### src/rtl/binary_to_bcd_seq_pkg.sv
// ---------------------------------------------------------------------------
// bcd_pkg
// Shared types and constants for the sequential binary-to-BCD converter.
//   bcd_state_t    : controller states (IDLE, SHIFT, DONE)
//   BCD_ADJ_THRESH : digit value at which the double-dabble +3 correction fires
//   BCD_ADJ_ADD    : correction added to a digit before each shift
//   XS3_BIAS       : excess-3 bias used for the optional xs3 output
//   min_digits()   : decimal digits needed to hold the largest WIDTH-bit value
// ---------------------------------------------------------------------------
package bcd_pkg;

    typedef enum logic [1:0] {
        IDLE  = 2'd0,
        SHIFT = 2'd1,
        DONE  = 2'd2
    } bcd_state_t;

    localparam logic [3:0] BCD_ADJ_THRESH = 4'd5;
    localparam logic [3:0] BCD_ADJ_ADD    = 4'd3;
    localparam logic [3:0] XS3_BIAS       = 4'd3;

    // Counts decimal digits of 2^width-1, i.e. ceil(width*log10(2)).
    function automatic int min_digits(input int width);
        int max_v;
        int d;
        max_v = (1 << width) - 1;
        d     = 0;
        for (int i = 0; i < 10; i++) begin
            if (max_v > 0) begin
                d     = d + 1;
                max_v = max_v / 10;
            end
        end
        return (d == 0) ? 1 : d;
    endfunction

endpackage

### src/rtl/binary_to_bcd_seq_if.sv
// ---------------------------------------------------------------------------
// binary_to_bcd_seq_if
// Request/result bundle between a requester and the BCD converter.
//   start, bin          : request pulse and operand (requester -> converter)
//   busy, done, bcd     : status and packed BCD result (converter -> requester)
//   xs3                 : excess-3 digits, only when BCD_XS3_OUT_EN is defined
// Modports: master (requester side), slave (converter side).
// ---------------------------------------------------------------------------
interface binary_to_bcd_seq_if #(
    parameter int WIDTH  = 8,
    parameter int DIGITS = 3
);
    logic                  start;
    logic [WIDTH-1:0]      bin;
    logic                  busy;
    logic                  done;
    logic [4*DIGITS-1:0]   bcd;
`ifdef BCD_XS3_OUT_EN
    logic [4*DIGITS-1:0]   xs3;

    modport master (output start, output bin,
                    input  busy,  input  done, input bcd, input xs3);
    modport slave  (input  start, input  bin,
                    output busy,  output done, output bcd, output xs3);
`else
    modport master (output start, output bin,
                    input  busy,  input  done, input bcd);
    modport slave  (input  start, input  bin,
                    output busy,  output done, output bcd);
`endif
endinterface

### src/rtl/bcd_digit_adj.sv
// ---------------------------------------------------------------------------
// bcd_digit_adj
// Double-dabble digit correction: adds 3 to a 4-bit digit that is >= 5, so
// the following left shift carries correctly into the next decimal digit.
//   din  : digit before correction
//   dout : corrected digit (4-bit wrap, never reached for legal inputs)
// ---------------------------------------------------------------------------
module bcd_digit_adj
    import bcd_pkg::*;
(
    input  logic [3:0] din,
    output logic [3:0] dout
);
    assign dout = (din >= BCD_ADJ_THRESH) ? din + BCD_ADJ_ADD : din;
endmodule

### src/rtl/binary_to_bcd_seq.sv
// ---------------------------------------------------------------------------
// binary_to_bcd_seq
// Sequential double-dabble converter: one shift per clock, WIDTH shifts per
// conversion, result registered in a DONE cycle with a one-cycle done pulse.
//   clk   : rising-edge clock
//   rst_n : asynchronous active-low reset
//   bus   : slave side of binary_to_bcd_seq_if (start/bin in, busy/done/bcd out)
// Optional macro BCD_XS3_OUT_EN adds the registered excess-3 output bus.xs3.
//
//   state | meaning
//   IDLE  | waiting for start; operand captured on the accepting edge
//   SHIFT | adjust digits then shift {acc,bin_sh}; WIDTH cycles
//   DONE  | copy acc to bcd, pulse done, return to IDLE
// ---------------------------------------------------------------------------
module binary_to_bcd_seq
    import bcd_pkg::*;
#(
    parameter int WIDTH  = 8,
    parameter int DIGITS = 3
) (
    input  logic                 clk,
    input  logic                 rst_n,
    binary_to_bcd_seq_if.slave   bus
);
    localparam int NB    = 4 * DIGITS;
    localparam int CNT_W = $clog2(WIDTH);

    if (WIDTH < 4 || WIDTH > 16) begin : g_bad_width
        $fatal(1, "binary_to_bcd_seq: WIDTH %0d outside 4..16", WIDTH);
    end
    if (DIGITS < min_digits(WIDTH)) begin : g_bad_digits
        $fatal(1, "binary_to_bcd_seq: DIGITS %0d too small for WIDTH %0d", DIGITS, WIDTH);
    end

    bcd_state_t         state_q, state_d;
    logic [WIDTH-1:0]   bin_sh_q, bin_sh_d;
    logic [NB-1:0]      acc_q, acc_d;
    logic [CNT_W-1:0]   cnt_q, cnt_d;
    logic               busy_q, busy_d;
    logic               done_q, done_d;
    logic [NB-1:0]      bcd_q, bcd_d;

    logic [NB-1:0]      acc_adj;
    logic [NB+WIDTH-1:0] shifted;

    for (genvar g = 0; g < DIGITS; g++) begin : g_adj
        bcd_digit_adj u_adj (
            .din  (acc_q[4*g +: 4]),
            .dout (acc_adj[4*g +: 4])
        );
    end

    // Adjusted digits and remaining operand bits shift as one register.
    assign shifted = {acc_adj, bin_sh_q} << 1;

`ifdef BCD_XS3_OUT_EN
    logic [NB-1:0] xs3_q, xs3_d;
    logic [NB-1:0] acc_xs3;

    for (genvar g = 0; g < DIGITS; g++) begin : g_xs3
        assign acc_xs3[4*g +: 4] = acc_q[4*g +: 4] + XS3_BIAS;
    end
`endif

    always_comb begin
        state_d  = state_q;
        bin_sh_d = bin_sh_q;
        acc_d    = acc_q;
        cnt_d    = cnt_q;
        bcd_d    = bcd_q;
        done_d   = 1'b0;
`ifdef BCD_XS3_OUT_EN
        xs3_d    = xs3_q;
`endif
        case (state_q)
            IDLE: begin
                if (bus.start) begin
                    state_d  = SHIFT;
                    bin_sh_d = bus.bin;
                    acc_d    = '0;
                    cnt_d    = CNT_W'(WIDTH - 1);
                end
            end
            SHIFT: begin
                acc_d    = shifted[NB+WIDTH-1:WIDTH];
                bin_sh_d = shifted[WIDTH-1:0];
                cnt_d    = cnt_q - CNT_W'(1);
                if (cnt_q == '0) begin
                    state_d = DONE;
                end
            end
            DONE: begin
                state_d = IDLE;
                done_d  = 1'b1;
                bcd_d   = acc_q;
`ifdef BCD_XS3_OUT_EN
                xs3_d   = acc_xs3;
`endif
            end
            default: state_d = IDLE;
        endcase
        busy_d = (state_d == SHIFT);
    end

    always_ff @(posedge clk or negedge rst_n) begin
        if (!rst_n) begin
            state_q  <= IDLE;
            bin_sh_q <= '0;
            acc_q    <= '0;
            cnt_q    <= '0;
            busy_q   <= 1'b0;
            done_q   <= 1'b0;
            bcd_q    <= '0;
`ifdef BCD_XS3_OUT_EN
            xs3_q    <= '0;
`endif
        end else begin
            state_q  <= state_d;
            bin_sh_q <= bin_sh_d;
            acc_q    <= acc_d;
            cnt_q    <= cnt_d;
            busy_q   <= busy_d;
            done_q   <= done_d;
            bcd_q    <= bcd_d;
`ifdef BCD_XS3_OUT_EN
            xs3_q    <= xs3_d;
`endif
        end
    end

    assign bus.busy = busy_q;
    assign bus.done = done_q;
    assign bus.bcd  = bcd_q;
`ifdef BCD_XS3_OUT_EN
    assign bus.xs3  = xs3_q;
`endif

endmodule

### src/flat_wrapper.sv
// flat-port wrapper written by rule: the top's interface ports become plain ports
module binary_to_bcd_seq_flat import bcd_pkg::*;
#(
    parameter int WIDTH  = 8,
    parameter int DIGITS = 3
)
  (clk, rst_n, bus_start, bus_bin, bus_busy, bus_done, bus_bcd);
  binary_to_bcd_seq_if #(.WIDTH(WIDTH), .DIGITS(DIGITS)) bus_i ();
  input  logic clk;
  input  logic rst_n;
  input wire logic [$bits(bus_i.start)-1:0] bus_start;
  input wire logic [$bits(bus_i.bin)-1:0] bus_bin;
  output wire logic [$bits(bus_i.busy)-1:0] bus_busy;
  output wire logic [$bits(bus_i.done)-1:0] bus_done;
  output wire logic [$bits(bus_i.bcd)-1:0] bus_bcd;
  assign bus_i.start = bus_start;
  assign bus_i.bin = bus_bin;
  assign bus_busy = bus_i.busy;
  assign bus_done = bus_i.done;
  assign bus_bcd = bus_i.bcd;
  binary_to_bcd_seq #(.WIDTH(WIDTH), .DIGITS(DIGITS)) u_core (.clk(clk), .rst_n(rst_n), .bus(bus_i));
endmodule
### config.mk
export PLATFORM = asap7
export DESIGN_NAME = binary_to_bcd_seq_flat
export DESIGN_NICKNAME = d
export VERILOG_FILES = /design/src/rtl/binary_to_bcd_seq_pkg.sv /design/src/rtl/binary_to_bcd_seq_if.sv /design/src/rtl/bcd_digit_adj.sv /design/src/rtl/binary_to_bcd_seq.sv /design/src/flat_wrapper.sv
export SDC_FILE = /design/constraint.sdc
export NUM_CORES = 1
export LEC_CHECK = 0
export ABC_CLOCK_PERIOD_IN_PS = 465
export BUFFER_PORTS_ARGS = -buffer_cell BUFx4_ASAP7_75t_R
export CORE_ASPECT_RATIO = 0.5
export CORE_MARGIN = 1.5
export CORE_UTILIZATION = 55
export CORNER = WC
export DETAILED_ROUTE_END_ITERATION = 8
export GPL_TIMING_DRIVEN = 0
export HOLD_SLACK_MARGIN = 15.0
export PLACE_DENSITY = 0.77
export SLEW_MARGIN = 40
export SYNTH_ARGS = -nofsm -noshare
export SYNTH_HDL_FRONTEND = slang
export SYNTH_SLANG_ARGS = --single-unit
### constraint.sdc
# times in ps, capacitances in fF
create_clock -name clk -period 465 [get_ports clk]
set_clock_uncertainty 10 [all_clocks]
set_input_delay 23.25 -clock clk [delete_from_list [all_inputs] [get_ports clk]]
set_output_delay 23.25 -clock clk [all_outputs]
set_load 5 [all_outputs]
==> results of run 1 <==
[where the power goes]
part / internal, mW / switching (mW)
Sequential: 0.120 / 0.0213
Clock: 0.0235 / 0.0249
Combinational: 0.124 / 0.127
Total: 0.268 / 0.173
[routing by layer]
metal  vias up  wire (um)  part of all wire  track usage
M1         785          -                 -            -
M2        1080        203              0.39       0.1454
M3         108        252              0.48       0.1224
M4          15         54              0.10      0.02511
M5           0         11             0.021      0.01472
M6           0          0                 0            0
M7           -          0                 0            0
[layout make-up]
class / instances / area (sq um)
Inverter: 33 / 1.502
Timing Repair Buffer: 43 / 4.082
Clock buffer: 7 / 0.7727
Tie cell: 38 / 1.662
Multi-Input combinational cell: 106 / 10.92
Buffer: 19 / 1.706
Tap cell: 36 / 1.050
Clock inverter: 1 / 0.07290
Fill cell: 278 / 13.17
Sequential cell: 38 / 14.41
[registers in the layout (all words and copies together), names as in the netlist]
name,count
u_core.acc_q,12
u_core.bus.bcd,12
u_core.bin_sh_q,8
u_core.cnt_q,3
u_core.bus.busy,1
u_core.bus.done,1
u_core.state_q,1
[how the worst max path moves through the flow]
stage                               endpoint  cells after the start  slack (ps)
after floorplan            u_core.bus.bcd[8]                      5         121
after global placement       u_core.acc_q[7]                      5          94
after detailed placement   u_core.bus.bcd[8]                      5          91
after CTS                 u_core.bin_sh_q[0]                      5          76
after global routing      u_core.bin_sh_q[0]                      5          62
final                     u_core.bin_sh_q[0]                      5          76
[per-stage QoR]
step | cell area, sq um | total power, mW
detailed placement | 33.69 | 0.3915
global route | 36.17 | 0.4578
floorplan | 30.20 | 0.3457
CTS | 35.56 | 0.4406
finish | 36.17 | 0.4408
global placement | 33.69 | 0.3864
[repair_timing]
item | 4_1_cts | 5_1_grt
endpoints found under the setup margin | 0 | 0
endpoints found under the hold margin | 51 | 19
hold buffers | 14 | 3
setup buffers | 0 | 0
[cells by family (layout without fill, tap and decap cells)]
| group | Yosys count | after routing | synth area share |
|---|---|---|---|
| compound gates | 61 | 61 | 0.2367 |
| buf+inv | 52 | 103 | 0.1122 |
| simple gates | 43 | 43 | 0.1342 |
| flops | 38 | 38 | 0.5041 |
| xor+xnor | 2 | 2 | 0.01122 |
| other cells | 1 | 38 | 0.001531 |
[worst register-to-register path, delay by kind of cell (launching register included)]
family                 cells  stage delay, ps
AOI/OAI and AO/OA          2              83
buffers and inverters      3             154
DFF                        1             124
[cell usage after synthesis]
master	n	area [sq um]
BUFx6f	1	0.1458
INVx1	32	1.400
AO221x1	1	0.1458
INVx5	1	0.1021
BUFx4f	1	0.1166
AO32x1	4	0.4666
AO21x1	10	0.8748
BUFx3	1	0.08748
TIEHIx1	1	0.04374
OA21x2	16	1.633
AND2x2	2	0.1750
AND3x1	3	0.2624
OAI22x1	5	0.7290
AOI21x1	10	1.166
XNOR2x2	2	0.3208
OR3x1	13	1.137
NAND2x1	17	1.487
BUFx12f	1	0.2624
DFFASRHQNx1	38	14.41
OAI21x1	5	0.5832
AND4x1	5	0.5103
NOR2x1	3	0.2624
BUFx2	15	1.094
OA211x2	10	1.166
==> impl_results.md, run 1 <==
* Status: complete, no violations
* Antenna diode count at 0
* Lkg Pwr at between 300 and 400 nW
* Worst Reg2Reg Path Length in Cells at 5
* Crit-path cells: BUFx2 > OAI21x1 > BUFx4f > AO21x1 > BUFx2
* Fraction of layout cells with a size suffix above 1 at 0.3544
* Htree depth at 2
* Post-synthesis register bit count at 38
* Cell count after synthesis at between 150 and 200
* Critical R2R Capture: u_core.bin_sh_q[0]
* Crit Path Class: flop to flop
* Fin crit share at 0.8367
* Most used cell, CP: BUFx2
* Die area at approximately 110 sq um
* CP Launch Point: u_core.state_q[1]
* First-pass GRT wire length at ~900 um
* CTS Buf Count at 5
* Max Clock Freq at around 2600 MHz
* CP endpoint kind: flop
* Worst-margin pin slew at 164.5 ps
* Count of final setup violators at 0
* WP data arrival at between 400 and 500 ps
* Netlist Area Pre-Place at approximately 29 sq um
* PwrDens at 12190 nW/um^2
* Routability cong. at between 0.5 and 0.6
* WL final at about 520 um
* HP Start: bus_bin[3]
* Yosys warns at 1
* Fin crit period at about 400 ps
* Number of global-route vias before repair at approximately 1800
* Most frequent cells in the layout: DFFASRHQNx1 (38), TIEHIx1 (38), BUFx2 (36), INVx1 (32), BUFx4 (24)
* Drt first pass iters at 4
* Worst-path clk slew at ~55 ps
* Site Rows at 18
* CTS Root Cell: BUFx2
* Max_cap viols at 0
* Crit path buf inv count at 3
* Routed WL per cell at 1.623 um
* Io pins at 25
* TritonCTS clock tree: built
* Worst hold path class: primary input to flop
* Final Hold Fails at 0
* Distinct cell type count after synthesis at 24
* R2R Setup Slk at between 70 and 80 ps
* Pin count of the biggest net entering global routing at 39
* GRT Total Usage at 0.06286
* Worst EP required at around 520 ps
* Hold endpoint: u_core.bin_sh_q[3]
* Vias at 1988
* Nets at just under 300
* Layout area overhead at 26.58%
* Port bufs at 24
* Core area at 49.34 sq um
* Crit start category: flop
* Register area share after synthesis at 0.5041
* Die W at 13.19 um
* Max Buffers Root-to-Sink at 2
* Die H at around 8 um
* Slew Limit Fails at 0
* Worst R2R Start: u_core.state_q[1]
* Slew headroom at 0.4858
* Critical path peak fanout at 10
* Grt ovf at 0
* Cts repair resizes at 0
* Max incr delay on CP at roughly 120 ps
* Post-DR vias/cell at roughly 6.2
* Clock Sink Count at 38
* RSZ-0062 raised after global routing: no
* Worst VDD drop at around 5.2 mV
* Iter 0 DRT Violations at 42
* Crit-path slowest cell: DFFASRHQNx1
* Final ANT Viol Nets at 0
* Crit-path leading delay family: buffers and inverters
* Place WS at between 90 and 100 ps
* DP Cell Count at 294
* Hold WS at 20.07 ps
* Setup_tns at 0 ps
* Worst-Skew Late Latency at around 80 ps
* Non-filler cells, final at between 300 and 400
* PnR worst setup slack at 75.94 ps
* Syn avg cell area at about 0.15 sq um
* Final core utilization at 0.7332
* # DRC at 0
* DP Wirelength at about 360 um
* Hold depth at 5
* Initial Utilization at 0.5792
Power figures use the tool's default switching activity.
==> run 2: changes to the inputs <==
--- a/config.mk
+++ b/config.mk
@@ -5,7 +5,7 @@
 export SDC_FILE = /design/constraint.sdc
 export NUM_CORES = 1
 export LEC_CHECK = 0
-export ABC_CLOCK_PERIOD_IN_PS = 465
+export ABC_CLOCK_PERIOD_IN_PS = 402
 export BUFFER_PORTS_ARGS = -buffer_cell BUFx4_ASAP7_75t_R
 export CORE_ASPECT_RATIO = 0.5
 export CORE_MARGIN = 1.5
==> constraint.sdc (replaced) <==
# times in ps, capacitances in fF
create_clock -name clk -period 402 [get_ports clk]
set_clock_uncertainty 10 [all_clocks]
set_input_delay 20.1 -clock clk [delete_from_list [all_inputs] [get_ports clk]]
set_output_delay 20.1 -clock clk [all_outputs]
set_load 5 [all_outputs]
==> impl_results.md, run 2 (synthesis results as in run 1) <==
* Status: complete, no violations
* Worst VDD drop at 5.983 mV (+16%)
* Routability cong. at 0.5362 (unchanged)
* Fraction of layout cells with a size suffix above 1 at 0.3633 (+0.008936)
* Grt ovf at 0 (unchanged)
* Core area at 49.34 sq um (unchanged)
* Htree depth at 2 (unchanged)
* Die area at 106.8 sq um (unchanged)
* CTS Buf Count at 5 (unchanged)
* Final Hold Fails at 0 (unchanged)
* Crit Path Class: flop to flop
* CP endpoint kind: flop
* CTS Root Cell: BUFx2
* Layout area overhead at 27.60%
* RSZ-0062 raised after global routing: no
* Iter 0 DRT Violations at 46 (+9.5%)
* Die H at 8.097 um (unchanged)
* Fin crit period at 378.1 ps (-10.96 ps)
* Site Rows at 18 (unchanged)
* Critical path peak fanout at 10 (unchanged)
* Crit start category: flop
* Nets at 299 (+1.4%)
* P_int at 0.3100 mW (+16%)
* Max_cap viols at 0 (unchanged)
* Number of global-route vias before repair at 1799 (unchanged)
* Pin count of the biggest net entering global routing at 39 (unchanged)
* DP Wirelength at 364.8 um (unchanged)
* Io pins at 25 (unchanged)
* Slew headroom at 0.5049 (+0.01911)
* Worst R2R Start: u_core.bus.busy
* Cts repair resizes at 0 (unchanged)
* Post-DR vias/cell at 6.083 (-1.8%)
* WP data arrival at 421 ps (-18 ps)
* Worst hold path class: primary input to flop
* Switching part of the total at 0.3914 (-0.001038)
* Max Buffers Root-to-Sink at 2 (unchanged)
* WL final at 527 um (+1.2%)
* Logic pwr share at 0.571 (about the same)
* Final ANT Viol Nets at 0 (unchanged)
* Port bufs at 24 (unchanged)
* PwrDens at 13990 nW/um^2 (+15%)
* HP Start: bus_bin[4]
* Routed WL per cell at 1.622 um (about the same)
* Antenna diode count at 0 (unchanged)
* Clock Sink Count at 38 (unchanged)
* Slew Limit Fails at 0 (unchanged)
* # DRC at 0 (unchanged)
* Lkg Pwr at 364.3 nW (+1.2%)
* Count of final setup violators at 0 (unchanged)
* CP Launch Point: u_core.bus.busy
* Worst EP required at 445 ps (-71 ps)
* Die W at 13.19 um (unchanged)
* Worst-Skew Late Latency at 79 ps (about the same)
* Setup_tns at 0 ps (unchanged)
* Clk pwr share at 0.109 (about the same)
* Most frequent cells in the layout: BUFx2 (40), DFFASRHQNx1 (38), TIEHIx1 (38), INVx1 (32), BUFx4 (24)
* Worst-margin pin slew at 158.4 ps (-6.116 ps)
* Initial Utilization at 0.5792 (unchanged)
* Vias at 1977 (-0.55%)
* Switch Pwr at 0.1996 mW (+15%)
* TritonCTS clock tree: built
* Hold WS at 20.25 ps (+0.1844 ps)
* Commonest non-fill, non-tap cell in the layout: BUFx2
* Max Clock Freq at 2645 MHz (+2.9%)
* Drt first pass iters at 4 (unchanged)
* Fin crit share at 0.9406 (+0.1039)
* First-pass GRT wire length at 884 um (unchanged)
* Pwr Total at 0.5100 mW (+16%)
* Sequential Power Share at 0.320 (about the same)
* Worst-path clk slew at 52 ps (-3 ps)
* GRT Total Usage at 0.06286 (unchanged)
-- run 2: changes by cell type in the layout (fill, tap and decap cells not counted) --
cell and change:
BUFx2 +4
-- run 2: per-stage QoR --
stage	worst slack (ps)	std cells	area (sq um)	util
after detailed placement	28.21	294	33.69	0.6829
after global placement	31.31	294	33.69	0.6829
after floorplan	57.79	234	30.20	-
final	23.90	325	36.46	0.7391
after CTS	13.21	316	35.56	0.7207
after global routing	14.13	325	36.46	0.7391
-- run 2: cell type report --
| type | instances | area [sq um] |
|---|---|---|
| multi-input cells | 106 | 10.92 |
| clock buffers | 7 | 0.7727 |
| well taps | 36 | 1.050 |
| repair buffers | 47 | 4.374 |
| tie cells | 38 | 1.662 |
| inverters | 33 | 1.502 |
| clock inverters | 1 | 0.07290 |
| flip-flops and latches | 38 | 14.41 |
| plain buffers | 19 | 1.706 |
| fillers | 276 | 12.87 |
-- run 2: critical path: stages (launching register included) --
cell and delay, ps:
DFFASRHQNx1 99, BUFx6f 39, INVx5 15, OAI21x1 60, BUFx4f 64, AO21x1 35, BUFx2 25
-- run 2: worst paths after layout --
kind	end	slack, ps	cells past startpoint
max in group asynchronous	u_core.bus.busy	217	8
setup reg to reg	u_core.bin_sh_q[0]	24	6
hold / removal	u_core.bin_sh_q[4]	20	5
hold reg to reg	u_core.bin_sh_q[1]	71	1
setup / recovery	u_core.bin_sh_q[0]	24	6
min in group asynchronous	u_core.bus.bcd[8]	37	6
-- run 2: power by group through the flow --
stage | Combinational (mW) | Clock, mW | Sequential, mW
6_report | 0.291 | 0.0556 | 0.163
5_1_grt | 0.306 | 0.0591 | 0.166
4_1_cts | 0.290 | 0.0562 | 0.163
3_5_place_dp | 0.287 | 0 | 0.166
3_3_place_gp | 0.282 | 0 | 0.165
2_1_floorplan | 0.237 | 0 | 0.163
-- run 2: layer usage --
layer  wire length [um]  GRT usage  vias up
M4                   57    0.02511       15
M5                   12    0.01472        0
M7                    0          0        -
M3                  258     0.1224      107
M1                    -          -      793
M2                  199     0.1454     1062
M6                    0          0        0
-- run 2: what timing repair did --
item,CTS,global route
setup buffers,0,1
hold buffers,14,6
endpoints found under the hold margin,53,23
endpoints found under the setup margin,0,1
==> run 3: changes to the inputs <==
--- a/config.mk
+++ b/config.mk
@@ -15,6 +15,7 @@
 export GPL_TIMING_DRIVEN = 0
 export HOLD_SLACK_MARGIN = 15.0
 export PLACE_DENSITY = 0.77
+export RECOVER_POWER = 100
 export SLEW_MARGIN = 40
 export SYNTH_ARGS = -nofsm -noshare
 export SYNTH_HDL_FRONTEND = slang
==> impl_results.md, run 3 (synthesis results as in run 1) <==
* Status: complete, no violations
* Crit-path leading delay family: buffers and inverters
* Fraction of layout cells with a size suffix above 1 at 0.3633 (unchanged)
* PnR worst setup slack at 22.54 ps (-1.354 ps)
* Die H at 8.097 um (unchanged)
* Place WS at 28.21 ps (unchanged)
* Vias at 2001 (+1.2%)
* Final ANT Viol Nets at 0 (unchanged)
* Grt ovf at 0 (unchanged)
* CTS Buf Count at 5 (unchanged)
* Cts repair resizes at 0 (unchanged)
* Final Hold Fails at 0 (unchanged)
* Lkg Pwr at 357.4 nW (-1.9%)
* Clock Sink Count at 38 (unchanged)
* Routability cong. at 0.5362 (unchanged)
* Commonest non-fill, non-tap cell in the layout: BUFx2
* M3 Wirelength at 261 um (+1.2%)
* CTS Root Cell: BUFx2
* RSZ-0062 raised after global routing: no
* DP Wirelength at 364.8 um (unchanged)
* Max Buffers Root-to-Sink at 2 (unchanged)
* Register area at 14.41 sq um (unchanged)
* Count of final setup violators at 0 (unchanged)
* Max_cap viols at 0 (unchanged)
* Io pins at 25 (unchanged)
* Worst hold path class: primary input to flop
* Antenna diode count at 0 (unchanged)
* Post-DR vias/cell at 6.157 (+1.2%)
* GRT Total Usage at 0.06286 (unchanged)
* Worst-path clk slew at 53 ps (about the same)
* Die W at 13.19 um (unchanged)
* First-pass GRT wire length at 884 um (unchanged)
* Die area at 106.8 sq um (unchanged)
* Filler instances at 282 (+2.2%)
* Fin area at 36.20 sq um (-0.72%)
* Worst EP required at 372 ps (-73 ps)
* Fin crit share at 0.9439 (+0.003368)
* Slew headroom at 0.5068 (+0.001846)
* Routed WL per cell at 1.628 um (+0.38%)
* Number of global-route vias before repair at 1799 (unchanged)
* Worst-Skew Late Latency at 79 ps (about the same)
* Critical path peak fanout at 10 (unchanged)
* Crit Path Class: flop to output pin
* Initial Utilization at 0.5792 (unchanged)
* Crit-path cells: BUFx6f > INVx5 > BUFx2 > BUFx4
* Pin count of the biggest net entering global routing at 39 (unchanged)
* Crit-path slowest cell: DFFASRHQNx1
* Crit path buf inv count at 4 (unchanged)
* Htree depth at 2 (unchanged)
* Nets at 299 (unchanged)
* Core area at 49.34 sq um (unchanged)
* Most frequent cells in the layout: BUFx2 (44), DFFASRHQNx1 (38), TIEHIx1 (38), INVx1 (32), BUFx4 (24)
* Crit start category: flop
* M4 wire length at 56 um (-1.8%)
* TritonCTS clock tree: built
* Worst VDD drop at 5.960 mV (-0.38%)
* Pwr Total at 0.5092 mW (-0.15%)
* Slew Limit Fails at 0 (unchanged)
* Site Rows at 18 (unchanged)
* CP endpoint kind: output pin
* WL final at 529 um (+0.38%)
* M2 WL at 200 um (+0.50%)
* Layout area overhead at 26.68%
* Cell Area, Placed at 33.69 sq um (unchanged)
* Worst-margin pin slew at 157.8 ps (-0.5905 ps)
* Port bufs at 24 (unchanged)
* Fin crit period at 379.5 ps (+1.354 ps)
* Iter 0 DRT Violations at 50 (+8.7%)
* Max Clock Freq at 2635 MHz (-0.36%)
* Area of the multi-input gates at 10.92 sq um (unchanged)
* # DRC at 0 (unchanged)
* Max incr delay on CP at 106 ps (+6 ps)
* Drt first pass iters at 4 (unchanged)
* WP data arrival at 349 ps (-71 ps)
* PwrDens at 14070 nW/um^2 (+0.57%)
* Setup_tns at 0 ps (unchanged)
## run 3: cell count changes in the layout (fill, tap and decap cells not counted)
| cell | previous run | this run |
|---|---|---|
| BUFx3 | 2 | 0 |
| BUFx2 | 40 | 44 |
| BUFx6f | 2 | 1 |
| BUFx12 | 1 | 0 |
## run 3: per-stage QoR
stage,std cells,hold WS (ps),util
floorplan,234,-18.15,-
global placement,294,46.54,0.6829
detailed placement,294,46.71,0.6829
CTS,316,16.49,0.7207
global route,325,16.29,0.7337
finish,325,20.01,0.7337
## run 3: timing repair
action                                  in CTS  in global routing
hold endpoints to repair                    53                 23
hold buffers                                14                  6
setup buffers                                0                  1
endpoints found under the setup margin       0                  1
## run 3: area by class of cell
class	count	share of cell area
tie cells	38	0.04591
clock buffers	7	0.02135
well taps	36	0.02900
clock inverters	1	0.002014
repair buffers	47	0.1140
inverters	33	0.04148
multi-input cells	106	0.3017
flip-flops and latches	38	0.3979
plain buffers	19	0.04672
## run 3: path summary, 6_finish.rpt
check / from / end / slack [ps] / cells after the start
max: u_core.bus.busy / bus_busy / 23 / 4
min: bus_bin[4] / u_core.bin_sh_q[4] / 20 / 5
max reg2reg: u_core.bus.busy / u_core.bin_sh_q[0] / 24 / 6
min reg2reg: u_core.bin_sh_q[1] / u_core.bin_sh_q[1] / 71 / 1
max in group asynchronous: rst_n / u_core.bin_sh_q[4] / 138 / 8
min in group asynchronous: rst_n / u_core.bus.bcd[8] / 42 / 6
## run 3: power breakdown
part | leakage [nW] | switching [mW] | internal [mW] | total [mW]
Sequential | 84.4 | 0.0243 | 0.139 | 0.163
Combinational | 259 | 0.147 | 0.143 | 0.290
Clock | 14.3 | 0.0286 | 0.0271 | 0.0558
Total | 357 | 0.200 | 0.309 | 0.509
## run 3: worst min-delay path: stages
cell and delay [ps]:
BUFx2 23, BUFx4 37, INVx1 11, OA211x2 37
AOI21x1 13
## run 3: routing by layer
layer  share of wire  vias to the layer above  global-route usage
M7                 0                        -                   0
M6                 0                        0                   0
M5             0.023                        0             0.01472
M4              0.11                       15             0.02511
M3              0.49                      103              0.1224
M2              0.38                     1090              0.1454
M1                 -                      793                   -
